`config.mk`:
```
export PLATFORM = asap7
export DESIGN_NAME = channel_tx
export DESIGN_NICKNAME = d
export VERILOG_FILES = /design/src/rtl/channel_tx.sv
export SDC_FILE = /design/constraint.sdc
export NUM_CORES = 1
export LEC_CHECK = 0
export BUFFER_PORTS_ARGS = -buffer_cell BUFx4_ASAP7_75t_R
export CAP_MARGIN = 20
export CORE_MARGIN = 1.2
export CORE_UTILIZATION = 50
export CORNER = BC
export DETAILED_ROUTE_END_ITERATION = 10
export PLACE_DENSITY = 0.68
export REMOVE_ABC_BUFFERS = 1
export SKIP_LAST_GASP = 1
export SLEW_MARGIN = 20
export SYNTH_ARGS = -nofsm -noshare
export SYNTH_HDL_FRONTEND = slang
export SYNTH_SLANG_ARGS = --single-unit
export TNS_END_PERCENT = 5
```
`constraint.sdc`:
```
# times in ps, capacitances in fF
create_clock -name clock -period 565 [get_ports clock]
set_input_delay 56.5 -clock clock [delete_from_list [all_inputs] [get_ports clock]]
set_output_delay 56.5 -clock clock [all_outputs]
set_load 5 [all_outputs]
```
`src/rtl/channel_tx.sv`:
```
// channel_tx: store-and-forward YAPP packet transmitter for one 8-bit router output channel.
// Optional build macro CHANNEL_TX_PARITY_CHK_EN adds write-side parity checking (parity_err).
module channel_tx #(
  parameter int DEPTH = 128
) (
  input  logic       clock,
  input  logic       reset,
  input  logic [7:0] in_data,
  input  logic       in_wr,
  output logic       in_full,
  output logic [7:0] data,
  output logic       data_vld,
  input  logic       suspend,
  output logic [6:0] pkt_pending,
  output logic       overflow,
  output logic       parity_err,
  output logic [1:0] dbg_wr_state,
  output logic [1:0] dbg_rd_state
);

  localparam int AW = $clog2(DEPTH);

  // Handshake: a byte is accepted at the edge where in_wr=1 and in_full=0; a channel
  // byte is consumed at the edge where data_vld=1 and suspend=0, otherwise it holds.

  typedef enum logic [1:0] {
    W_HDR = 2'd0,
    W_PAY = 2'd1,
    W_PAR = 2'd2
  } wr_state_e;

  typedef enum logic [1:0] {
    R_IDLE = 2'd0,
    R_SEND = 2'd1,
    R_GAP  = 2'd2
  } rd_state_e;

  wr_state_e   wr_state_q, wr_state_d;
  rd_state_e   rd_state_q, rd_state_d;
  logic [AW:0] wr_ptr_q, wr_ptr_d;
  logic [AW:0] rd_ptr_q, rd_ptr_d;
  logic [5:0]  pay_cnt_q, pay_cnt_d;
  logic [6:0]  byte_cnt_q, byte_cnt_d;
  logic [7:0]  data_q, data_d;
  logic        vld_q, vld_d;
  logic        full_q, full_d;
  logic [6:0]  pend_q, pend_d;
  logic        ovf_q, ovf_d;

  logic [7:0]  mem [DEPTH];
  logic [7:0]  rd_byte;
  logic        push;
  logic        pop;
  logic        start;
  logic        pkt_done;
  logic        can_start;
  logic        last_byte;

  assign push      = in_wr & ~full_q;
  assign pkt_done  = push & (wr_state_q == W_PAR);
  assign rd_byte   = mem[rd_ptr_q[AW-1:0]];
  assign can_start = (pend_q != 7'd0) & ~suspend;
  assign last_byte = (byte_cnt_q == 7'd0);

  // ---------------- byte storage ----------------
  always_ff @(posedge clock) begin
    if (push) begin
      mem[wr_ptr_q[AW-1:0]] <= in_data;
    end
  end

  // ---------------- write-side parser ----------------
  always_comb begin
    wr_state_d = wr_state_q;
    pay_cnt_d  = pay_cnt_q;
    if (push) begin
      case (wr_state_q)
        W_HDR: begin
          pay_cnt_d  = in_data[7:2];
          wr_state_d = (in_data[7:2] == 6'd0) ? W_PAR : W_PAY;
        end
        W_PAY: begin
          pay_cnt_d = pay_cnt_q - 6'd1;
          if (pay_cnt_q == 6'd1) begin
            wr_state_d = W_PAR;
          end
        end
        W_PAR:   wr_state_d = W_HDR;
        default: wr_state_d = W_HDR;
      endcase
    end
  end

  // ---------------- read-side FSM: next state ----------------
  // GAP doubles as the launch point for a waiting packet, so consecutive
  // bursts are separated by exactly one idle cycle.
  always_comb begin
    rd_state_d = rd_state_q;
    case (rd_state_q)
      R_IDLE: if (can_start) rd_state_d = R_SEND;
      R_SEND: if (!suspend && last_byte) rd_state_d = R_GAP;
      R_GAP:  rd_state_d = can_start ? R_SEND : R_IDLE;
      default: rd_state_d = R_IDLE;
    endcase
  end

  // ---------------- read-side FSM: outputs ----------------
  always_comb begin
    pop        = 1'b0;
    start      = 1'b0;
    data_d     = data_q;
    vld_d      = vld_q;
    byte_cnt_d = byte_cnt_q;
    case (rd_state_q)
      R_IDLE, R_GAP: begin
        if (can_start) begin
          pop        = 1'b1;
          start      = 1'b1;
          data_d     = rd_byte;
          vld_d      = 1'b1;
          byte_cnt_d = {1'b0, rd_byte[7:2]} + 7'd1;
        end else begin
          vld_d = 1'b0;
        end
      end
      R_SEND: begin
        if (!suspend) begin
          if (last_byte) begin
            vld_d = 1'b0;
          end else begin
            pop        = 1'b1;
            data_d     = rd_byte;
            byte_cnt_d = byte_cnt_q - 7'd1;
          end
        end
      end
      default: vld_d = 1'b0;
    endcase
  end

  // ---------------- pointers, occupancy and status ----------------
  always_comb begin
    wr_ptr_d = wr_ptr_q + {{AW{1'b0}}, push};
    rd_ptr_d = rd_ptr_q + {{AW{1'b0}}, pop};
    full_d   = (wr_ptr_d[AW] != rd_ptr_d[AW]) &&
               (wr_ptr_d[AW-1:0] == rd_ptr_d[AW-1:0]);
    ovf_d    = ovf_q | (in_wr & full_q);
    case ({pkt_done, start})
      2'b10:   pend_d = pend_q + 7'd1;
      2'b01:   pend_d = pend_q - 7'd1;
      default: pend_d = pend_q;
    endcase
  end

  always_ff @(posedge clock or posedge reset) begin
    if (reset) begin
      wr_state_q <= W_HDR;
      rd_state_q <= R_IDLE;
      wr_ptr_q   <= '0;
      rd_ptr_q   <= '0;
      pay_cnt_q  <= '0;
      byte_cnt_q <= '0;
      data_q     <= '0;
      vld_q      <= 1'b0;
      full_q     <= 1'b0;
      pend_q     <= '0;
      ovf_q      <= 1'b0;
    end else begin
      wr_state_q <= wr_state_d;
      rd_state_q <= rd_state_d;
      wr_ptr_q   <= wr_ptr_d;
      rd_ptr_q   <= rd_ptr_d;
      pay_cnt_q  <= pay_cnt_d;
      byte_cnt_q <= byte_cnt_d;
      data_q     <= data_d;
      vld_q      <= vld_d;
      full_q     <= full_d;
      pend_q     <= pend_d;
      ovf_q      <= ovf_d;
    end
  end

`ifdef CHANNEL_TX_PARITY_CHK_EN
  logic [7:0] acc_q, acc_d;
  logic       perr_q, perr_d;

  always_comb begin
    acc_d  = acc_q;
    perr_d = perr_q;
    if (push) begin
      case (wr_state_q)
        W_HDR:   acc_d = in_data;
        W_PAY:   acc_d = acc_q ^ in_data;
        W_PAR:   if (in_data != acc_q) perr_d = 1'b1;
        default: acc_d = acc_q;
      endcase
    end
  end

  always_ff @(posedge clock or posedge reset) begin
    if (reset) begin
      acc_q  <= '0;
      perr_q <= 1'b0;
    end else begin
      acc_q  <= acc_d;
      perr_q <= perr_d;
    end
  end

  assign parity_err = perr_q;
`else
  assign parity_err = 1'b0;
`endif

  assign in_full      = full_q;
  assign data         = data_q;
  assign data_vld     = vld_q;
  assign pkt_pending  = pend_q;
  assign overflow     = ovf_q;
  assign dbg_wr_state = wr_state_q;
  assign dbg_rd_state = rd_state_q;

  // A pop only ever targets stored bytes; a suspended byte stays on the channel.
  a_no_pop_empty: assert property (@(posedge clock) disable iff (reset)
    pop |-> (rd_ptr_q != wr_ptr_q));
  a_suspend_hold: assert property (@(posedge clock) disable iff (reset)
    (rd_state_q == R_SEND && suspend) |=> (vld_q && $stable(data_q)));

endmodule

```
== After elaboration in Yosys (flattened, before gate mapping) ==
Memories as Yosys holds them, arrays and structs flattened.
Index checks and enable logic that the tools add are counted.
Word-level totals
  memories kept: 1
  output and inout bits: 23
  register bits after elaboration: 51
  logic and storage cells: 86
  bits in writable memories: 1024
  bits of input ports: 12
Cells by class
  equality and inequality tests: 16
  bitwise operators: 7
  reduce and logical (&&, ||, !) cells: 17
  multiplexer cells: 27
  add/subtract/negate cells: 7
Memories
  mem: depth 128, width 8, read ports 1, clocked after memory_dff 0, write ports 1, line 50  | logic [7:0] mem [DEPTH];
Operator list (count)
  7-bit one-hot mux with 2 select lines: 2
  8-bit 2-to-1 mux: 3
  7-bit 2-to-1 mux: 3
  8-bit by 1-bit adder with 8-bit output: 2
  8-bit one-hot mux with 2 select lines: 1
  2-bit != test, second input constant: 7
  7-bit by 1-bit subtractor with 7-bit output, second input constant: 2
  6-bit one-hot mux with 2 select lines: 1
  1-bit 2-to-1 mux: 9
  2-bit 2-to-1 mux: 4
  2-bit AND reduction: 4
  6-bit by 1-bit adder with 7-bit output, second input constant: 1
  7-bit by 1-bit adder with 7-bit output, second input constant: 1
  7-bit == test: 1
  7-bit logical NOT: 1
  7-bit nonzero test: 1
  2-bit by 1-bit == test with 1-bit output, second input constant: 3
  2-bit == test, second input constant: 3
  6-bit by 1-bit == test with 1-bit output, second input constant: 1
  6-bit logical NOT: 1
  2-bit one-hot mux with 3 select lines: 1
  2-bit nonzero test: 3
  6-bit by 1-bit subtractor with 6-bit output, second input constant: 1
  1-bit AND: 4
  10 further kinds: 14

== Logic depth before layout (Yosys ltp) ==
Gate-level depths: netlist of run 1.
  depth in word-level cells: 7
  depth in mapped cells: 13
  gate-level depth less buffers: 9

== Worst setup path before layout of run 1 ==
No wires, ideal clock.
  kind: flip-flop to flip-flop
  start: register rd_ptr_q[2]
  end: register byte_cnt_q[5]
  arrival: 301.6 ps
  data required time: 550.0 ps
  stages on the path, launching flop included: 11
  path buffers: 1
  slack: 248.4 ps
  clock period less this slack: 316.6 ps
  setup time: 15.0 ps
  cells stage by stage: DFFASRHQNx1 -> INVx1 -> NAND2x2 -> BUFx3 -> OA221x2 -> AO221x1 -> AO33x2 -> AO221x1 -> OR5x1 -> XNOR2x1 -> OAI21x1
Between the ends
  word-level cells in the longest chain between the ends: 4
Ends and longest elaborated chain
  start, declared: line 41  | logic [AW:0] rd_ptr_q, rd_ptr_d;
  start signal, assigned: line 172  | rd_ptr_q <= rd_ptr_d;
  memory read 128 x 8 bit
  6-bit by 1-bit adder with 7-bit output: line 121  | byte_cnt_d = {1'b0, rd_byte[7:2]} + 7'd1;
  7-bit 2-to-1 mux: line 116  | if (can_start) begin
  7-bit one-hot mux with 2 select lines: line 114  | case (rd_state_q)
  end signal, assigned: line 174  | byte_cnt_q <= byte_cnt_d;
  end, declared: line 43  | logic [6:0] byte_cnt_q, byte_cnt_d;
No other way between the ends. The select of a mux whose other input is x is not followed.
A chain may end at the register's enable or synchronous reset.

== Worst setup path in the final report of run 1 ==
  start: register rd_ptr_q[2]
  end: register byte_cnt_q[4]
Same word-level chain as after synthesis.

==> results of run 1 <==
## per-stage QoR
step | TNS, ps | hold slack [ps] | cell area, µm² | power [µW] | cells
floorplan | -51752 | 43.0 | 708 | 9670 | 5359
global placement | 0 | 43.8 | 728 | 10500 | 5813
detailed placement | 0 | 43.7 | 728 | 10500 | 5813
CTS | 0 | 3.74 | 752 | 12600 | 5919
global route | 0 | 2.13 | 753 | 13000 | 5924
finish | 0 | 8.03 | 753 | 12600 | 5924
## power breakdown
group	internal [µW]	total, µW	leakage [µW]	switching [µW]
registers	4230	4820	0.141	588
logic	2770	5680	0.306	2910
clock network	1100	2130	0.0223	1030
total	8110	12600	0.469	4530
## worst min-delay path by stage
stage / depth (start not counted) / startpoint / slack [ps] / endpoint
5_1_grt: 3 / in_data[2] / 2 / mem[33][2]
4_1_cts: 3 / in_data[2] / 4 / mem[57][2]
3_5_place_dp: 2 / mem[127][6] / 44 / mem[127][6]
2_1_floorplan: 2 / mem[103][6] / 43 / mem[103][6]
6_report: 2 / in_data[4] / 8 / mem[9][4]
3_3_place_gp: 2 / mem[104][6] / 44 / mem[104][6]
## metal layers
layer,routed length [µm],vias up,GRT usage
M2,6940,27805,0.298
M6,1,0,0
M1,-,18744,-
M5,234,2,0.0135
M7,0,-,0
M3,8120,2607,0.239
M4,1600,161,0.0229
## layout make-up
type	count	area share
multi-input combinational	3812	0.490
sequential	1075	0.422
clock buffer	95	0.0298
inverter	420	0.0245
timing repair buffer	107	0.0158
tap	356	0.0138
tie	52	0.00302
clock inverter	7	0.00128
## cell families after synthesis
group	count (synthesis)	synth area share
AOI/OAI and AO/OA	1915	0.269
adders and majority gates	2	0.000549
DFF	1075	0.428
xor gates and xnor gates	28	0.00606
and+or+nand+nor	1867	0.221
buffers and inverters	933	0.0758
other	2	0.000118
## registers in the layout (all words and copies together), names as in the netlist
signal        flops
dbg_rd_state      2
pkt_pending       7
rd_ptr_q          8
dbg_wr_state      2
in_full           1
wr_ptr_q          8
mem            1024
byte_cnt_q        7
data_vld          1
overflow          1
data              8
pay_cnt_q         6
## cell usage after synthesis (4+ instances only)
library cell	n	area (µm²)
XNOR2x2	20	3.21
AND2x2	172	15.0
OA221x2	20	4.67
OAI22x1	5	0.729
OA211x2	368	42.9
OR4x1	11	1.12
OR3x1	78	6.82
BUFx3	19	1.66
OR2x2	98	8.57
AO32x1	4	0.467
NAND2x1	565	49.4
AO33x2	11	1.60
AOI21x1	10	1.17
AND4x1	10	1.02
OA33x2	6	0.875
AO221x1	53	7.73
AOI211x1	72	12.6
OA21x2	235	24.0
AND3x1	116	10.1
DFFASRHQNx1	51	19.3
INVx1	418	18.3
OAI21x1	136	15.9
NOR2x1	809	70.8
DFFHQNx1	1024	299
BUFx2	490	35.7
AO21x1	990	86.6
XOR2x2	7	1.12
## repair_timing
item | CTS | global route
hold endpoints to repair | 6 | 7
hold buffers | 4 | 1
gates resized for setup | 0 | 0
## worst max-delay path: cells and delay by family, from the launching register on
kind / cells / cell delay (ps)
compound gates: 5 / 153
buf+inv: 2 / 89
flops: 1 / 87
simple gates: 2 / 38
xor+xnor: 1 / 26
==> run_results.csv, run 1 <==
group,metric,value,unit
die,die_y,41.0,µm
critical_path,critPathMaxStageDelay,87,ps
outcome,status,"finished, final reports clean",
clock_tree,cts_tree,"done",
critical_path,rr_endpoint,"byte_cnt_q[4]",
clock_tree,numCtsBuffers,56,
timing,clock.fmax,2170,MHz
critical_path,reg2reg_depth,10,
critical_path,reg2reg_setup_slack,103,ps
clock_tree,post-cts-setup-buffers,0,
grt,grt_usage,0.118,
critical_path,crit_arrival,528,ps
final_layout,register_area,318,µm²
route,drt-pass1-iter-count,5,
final_layout,nFillCells,7335,
place,gp_congestion,0.579,
die,initial_core_util,0.504,
min_path,hold_class,"input pin to flop",
final_layout,drive_above_1_share,0.207,
final_layout,fin_nets,5538,
critical_path,r2r_start,"rd_ptr_q[2]",
timing,drv_slew,0,
route,drt-initial-drc-count,1075,
die,ioPinCount,35,
place,dp_hpwl,10300,µm
critical_path,crit_path_end_kind,"flop",
synthesis,yosysSeqAreaShare,0.428,
final_layout,final_util,0.510,
die,coreArea,1480,µm²
grt,grt_max_degree,100,
clock_tree,h-tree-depth,2,
place,place.port_buffers,33,
timing,relSlewSlack,0.237,
die,die_w,41.0,µm
critical_path,worstPathMaxFanout,47,
final_layout,layout_common_cells,"DFFHQNx1, AO21x1, NOR2x1",
timing,fin_skew,10.5,ps
timing,fin_crit,462,ps
timing,setup_ws,103,ps
synthesis,synth_seq_cells,1075,
critical_path,critPathLaunchType,"flop",
power,powerDensity,16800,nW/µm²
final_layout,synthToLayoutAreaGrowth,1.36,%
route,antenna_left,0,
route,post_drt_via_cell_ratio,8.33,
critical_path,worst_ep_required_time,631,ps
critical_path,crit_chain,"INVx2, BUFx6f, OA211x2, OAI21x1, AO221x1, AO33x2, OR2x2, OR4x1, XOR2x2, OA31x2",
place,pre_cts_slack,131,ps
grt,grt_pass1_wl,24900,µm
critical_path,setup.worst_path.class,"flop to flop",
die,rows,142,
clock_tree,clock_path_buffers,3,
synthesis,yosysWarnings,1,
die,die_area,1680,µm²
final_layout,n_antenna_cell,0,
route,wirelength,16900,µm
synthesis,async_flop_share,0.0474,
power,p_leak,0.469,µW
critical_path,endpoint,"byte_cnt_q[4]",
timing,grt_setup_unrepaired,"false",
timing,hold_viol,0,
synthesis,synth.distinct_cells,43,
critical_path,cp_slowest_cell,"DFFASRHQNx1",
timing,period_share,0.817,
timing,worst_pin_slew,244,ps
critical_path,critPathLaunch,"rd_ptr_q[2]",
timing,setup_viol,0,
synthesis,netlist_area,743,µm²
synthesis,syn_inst,5822,
clock_tree,clock_latency,88,ps
route,vias,49319,
route,drc,0,
flow_run,max_cap_violations,0,
grt,grt_pass1_vias,41767,
grt,overflow,0,
clock_tree,cts.sinks,1075,
final_layout,final_common_cell,"DFFHQNx1",
final_layout,multi_input_area,369,µm²
route,avgRoutedWirePerCell,2.85,µm
synthesis,avgSynthCellArea,0.128,µm²
synthesis,synth_ff_type,"DFFHQNx1",
clock_tree,cts_root_buffer,"BUFx8",
clock_tree,path_clk_slew,16,ps
power,peakVddDrop,6850,µV
Power figures use the tool's default switching activity.
==> inputs of run 2 (changes only) <==
--- a/config.mk
+++ b/config.mk
@@ -5,6 +5,7 @@
 export SDC_FILE = /design/constraint.sdc
 export NUM_CORES = 1
 export LEC_CHECK = 0
+export ABC_AREA = 1
 export BUFFER_PORTS_ARGS = -buffer_cell BUFx4_ASAP7_75t_R
 export CAP_MARGIN = 20
 export CORE_MARGIN = 1.2
==> constraint.sdc (replaced) <==
# times in ps, capacitances in fF
create_clock -name clock -period 467 [get_ports clock]
set_input_delay 46.7 -clock clock [delete_from_list [all_inputs] [get_ports clock]]
set_output_delay 46.7 -clock clock [all_outputs]
set_load 5 [all_outputs]
==> run 2 against run 1 <==
First-iteration DRC count is 7.3% lower. Flip-flop and latch count stayed put. Fmax fell by 8.0%. Clock skew is 1.4 ps higher. The run now ends with max-slew violations, negative setup slack unresolved. Clock power up 30%. Power is 37% higher. Global-route usage up 0.43 points. Critical endpoint is now byte_cnt_q[5]. Synthesized cell count rose by 13%. Via count up 13%. Sequential share of layout area decreased by 4.2 points. Synthesized area grew 9.9%. Non-clock buffer count is 132 higher.
==> run_results.csv, run 2 <==
group,metric,value,unit
route,drt-initial-drc-count,997,
timing,grt_setup_unrepaired,"false",
critical_path,reg2reg_depth,16,
route,antenna_left,0,
timing,relSlewSlack,-0.173,
grt,grt_max_degree,140,
critical_path,crit_path_end_kind,"flop",
min_path,min_to,"mem[39][6]",
critical_path,worstPathMaxFanout,128,
final_layout,n_antenna_cell,0,
grt,grt_pass1_wl,28400,µm
die,die_y,42.8,µm
synthesis,synth.most_common_cell,"DFFHQNx1",
final_layout,fin_nets,6432,
die,rows,149,
clock_tree,cts.sinks,1075,
critical_path,rr_endpoint,"byte_cnt_q[5]",
synthesis,synth.distinct_cells,45,
flow_run,max_cap_violations,0,
timing,drv_slew,50,
critical_path,crit_arrival,576,ps
timing,fin_crit,502,ps
power,peakVddDrop,11900,µV
final_layout,synthToLayoutAreaGrowth,2.38,%
die,die_w,42.8,µm
timing,fin_skew,11.9,ps
synthesis,synthTopCellsByArea,"DFFHQNx1, NAND2x1, OA21x2, NOR2x1, AO21x1",
timing,worst_pin_slew,375,ps
timing,hold_viol,0,
timing,final.setup.tns,-191,ps
final_layout,stdcell_count,6839,
route,avgRoutedWirePerCell,2.82,µm
place,dp_cells,6720,
final_layout,multi_input_area,430,µm²
synthesis,syn_inst,6592,
power,powerDensity,20700,nW/µm²
route,post_drt_via_cell_ratio,8.14,
clock_tree,clock_path_buffers,3,
critical_path,setup.worst_path.class,"flop to flop",
die,coreArea,1620,µm²
final_layout,drive_above_1_share,0.204,
synthesis,netlist_area,817,µm²
die,die_area,1830,µm²
die,initial_core_util,0.503,
synthesis,synth_seq_cells,1075,
final_layout,register_area,318,µm²
min_path,holdPathStages,3,
critical_path,r2r_start,"rd_ptr_q[0]",
clock_tree,path_clk_slew,16,ps
route,drc,0,
timing,clock.fmax,1990,MHz
synthesis,yosysSeqAreaShare,0.389,
final_layout,final_common_cell,"DFFHQNx1",
critical_path,reg2reg_setup_slack,-35,ps
clock_tree,h-tree-depth,2,
route,vias,55669,
place,dp_hpwl,12000,µm
grt,overflow,0,
synthesis,yosys-top-cells-count,"DFFHQNx1, NAND2x1, NOR2x1, OA21x2, AO21x1",
place,gp_congestion,0.591,
clock_tree,cts_tree,"done",
clock_tree,numCtsBuffers,56,
final_layout,nFillCells,8308,
route,drt-pass1-iter-count,4,
timing,period_share,1.07,
timing,whs,6.65,ps
die,ioPinCount,35,
timing,setup_ws,-35.0,ps
synthesis,synth_top_cell_by_area,"DFFHQNx1",
clock_tree,cts_root_buffer,"BUFx8",
critical_path,critPathLaunchType,"flop",
outcome,violations,"max-slew violations, negative setup slack",
grt,grt_usage,0.122,
min_path,hold_start,"in_data[6]",
timing,setup_viol,10,
synthesis,synth_ff_type,"DFFHQNx1",
power,p_leak,0.531,µW
place,place.port_buffers,33,
clock_tree,clock_latency,89,ps
outcome,status,"finished with violations",
synthesis,netlist.area_leader.share,0.365,
clock_tree,post-cts-setup-buffers,0,
grt,grt_pass1_vias,47468,
synthesis,async_flop_share,0.0474,
critical_path,critPathLaunch,"rd_ptr_q[0]",
synthesis,avgSynthCellArea,0.124,µm²
min_path,hold_class,"input pin to flop",
route,wirelength,19300,µm
final_layout,largest_reg_flops,1024,
synthesis,yosysWarnings,1,
critical_path,worst_ep_required_time,541,ps
final_layout,layout_common_cells,"DFFHQNx1, NAND2x1, NOR2x1",
[run 2: cell types whose count changed after synthesis, moves of 168 or more]
cell	change
AO21x1	-212
OAI21x1	+311
AOI21x1	+168
OA21x2	+586
OA211x2	-367
NAND2x1	+398
[run 2: routing by layer]
layer,share of wire,vias to the layer above,track usage,wire length (µm)
M7,0,-,0,0
M6,0,0,0,0
M5,0.013,0,0.0120,244
M4,0.10,169,0.0218,1970
M3,0.48,3002,0.246,9210
M2,0.41,31645,0.313,7830
M1,-,20853,-,-
[run 2: how the worst max path moves through the flow]
stage                     to  slack (ps)  cells after the start
3_3_place_gp   byte_cnt_q[1]          55                     16
5_1_grt        byte_cnt_q[6]          31                     16
2_1_floorplan  byte_cnt_q[1]       -2667                     15
3_5_place_dp   byte_cnt_q[1]          62                     16
4_1_cts        byte_cnt_q[1]          52                     16
6_report       byte_cnt_q[5]         -35                     16
[run 2: stage by stage]
step	utilization	power (µW)	instance area (µm²)	setup slack, ps
3_3_place_gp	0.498	14500	809	54.8
4_1_cts	0.515	17200	836	51.9
2_1_floorplan	-	13600	775	-2667
5_1_grt	0.515	17800	836	31.3
6_report	0.515	17300	836	-35.0
3_5_place_dp	0.498	14500	809	62.1
[run 2: cell families after synthesis]
kind of cell,Yosys count,share of synthesized area
AOI/OAI and AO/OA,2308,0.291
and+or+nand+nor,2101,0.230
buffers and inverters,1080,0.0846
DFF,1075,0.389
xor gates and xnor gates,24,0.00471
adders and majority gates,2,0.000500
other,2,0.000107
[run 2: final cells by class]
cell class / instances / area share
tap: 373 / 0.0130
sequential: 1075 / 0.380
clock buffer: 81 / 0.0276
clock inverter: 25 / 0.00335
inverter: 559 / 0.0298
multi-input combinational: 4435 / 0.514
tie: 52 / 0.00272
timing repair buffer: 239 / 0.0294
[run 2: report_power, final]
group	internal, µW	switching, µW	leakage, µW
clock network	1450	1320	0.0250
logic	3870	5180	0.357
registers	4940	575	0.149
[run 2: critical path, stage by stage, from the launching register on]
cell and delay (ps):
DFFASRHQNx1 67, BUFx6f 29, BUFx24 23, BUFx24 28
OAI21x1 43, INVx1 12, NOR2x1 10, OAI21x1 12
AOI21x1 16, OAI21x1 12, AOI21x1 20, NOR2x2 22
INVx1 18, NAND2x1 13, OAI21x1 13, OAI21x1 10
AOI21x1 9
[run 2: timing repair]
action | 4_1_cts | 5_1_grt
hold buffers | 11 | 0
endpoints found under the hold margin | 47 | 0
gates resized for setup | 0 | 0
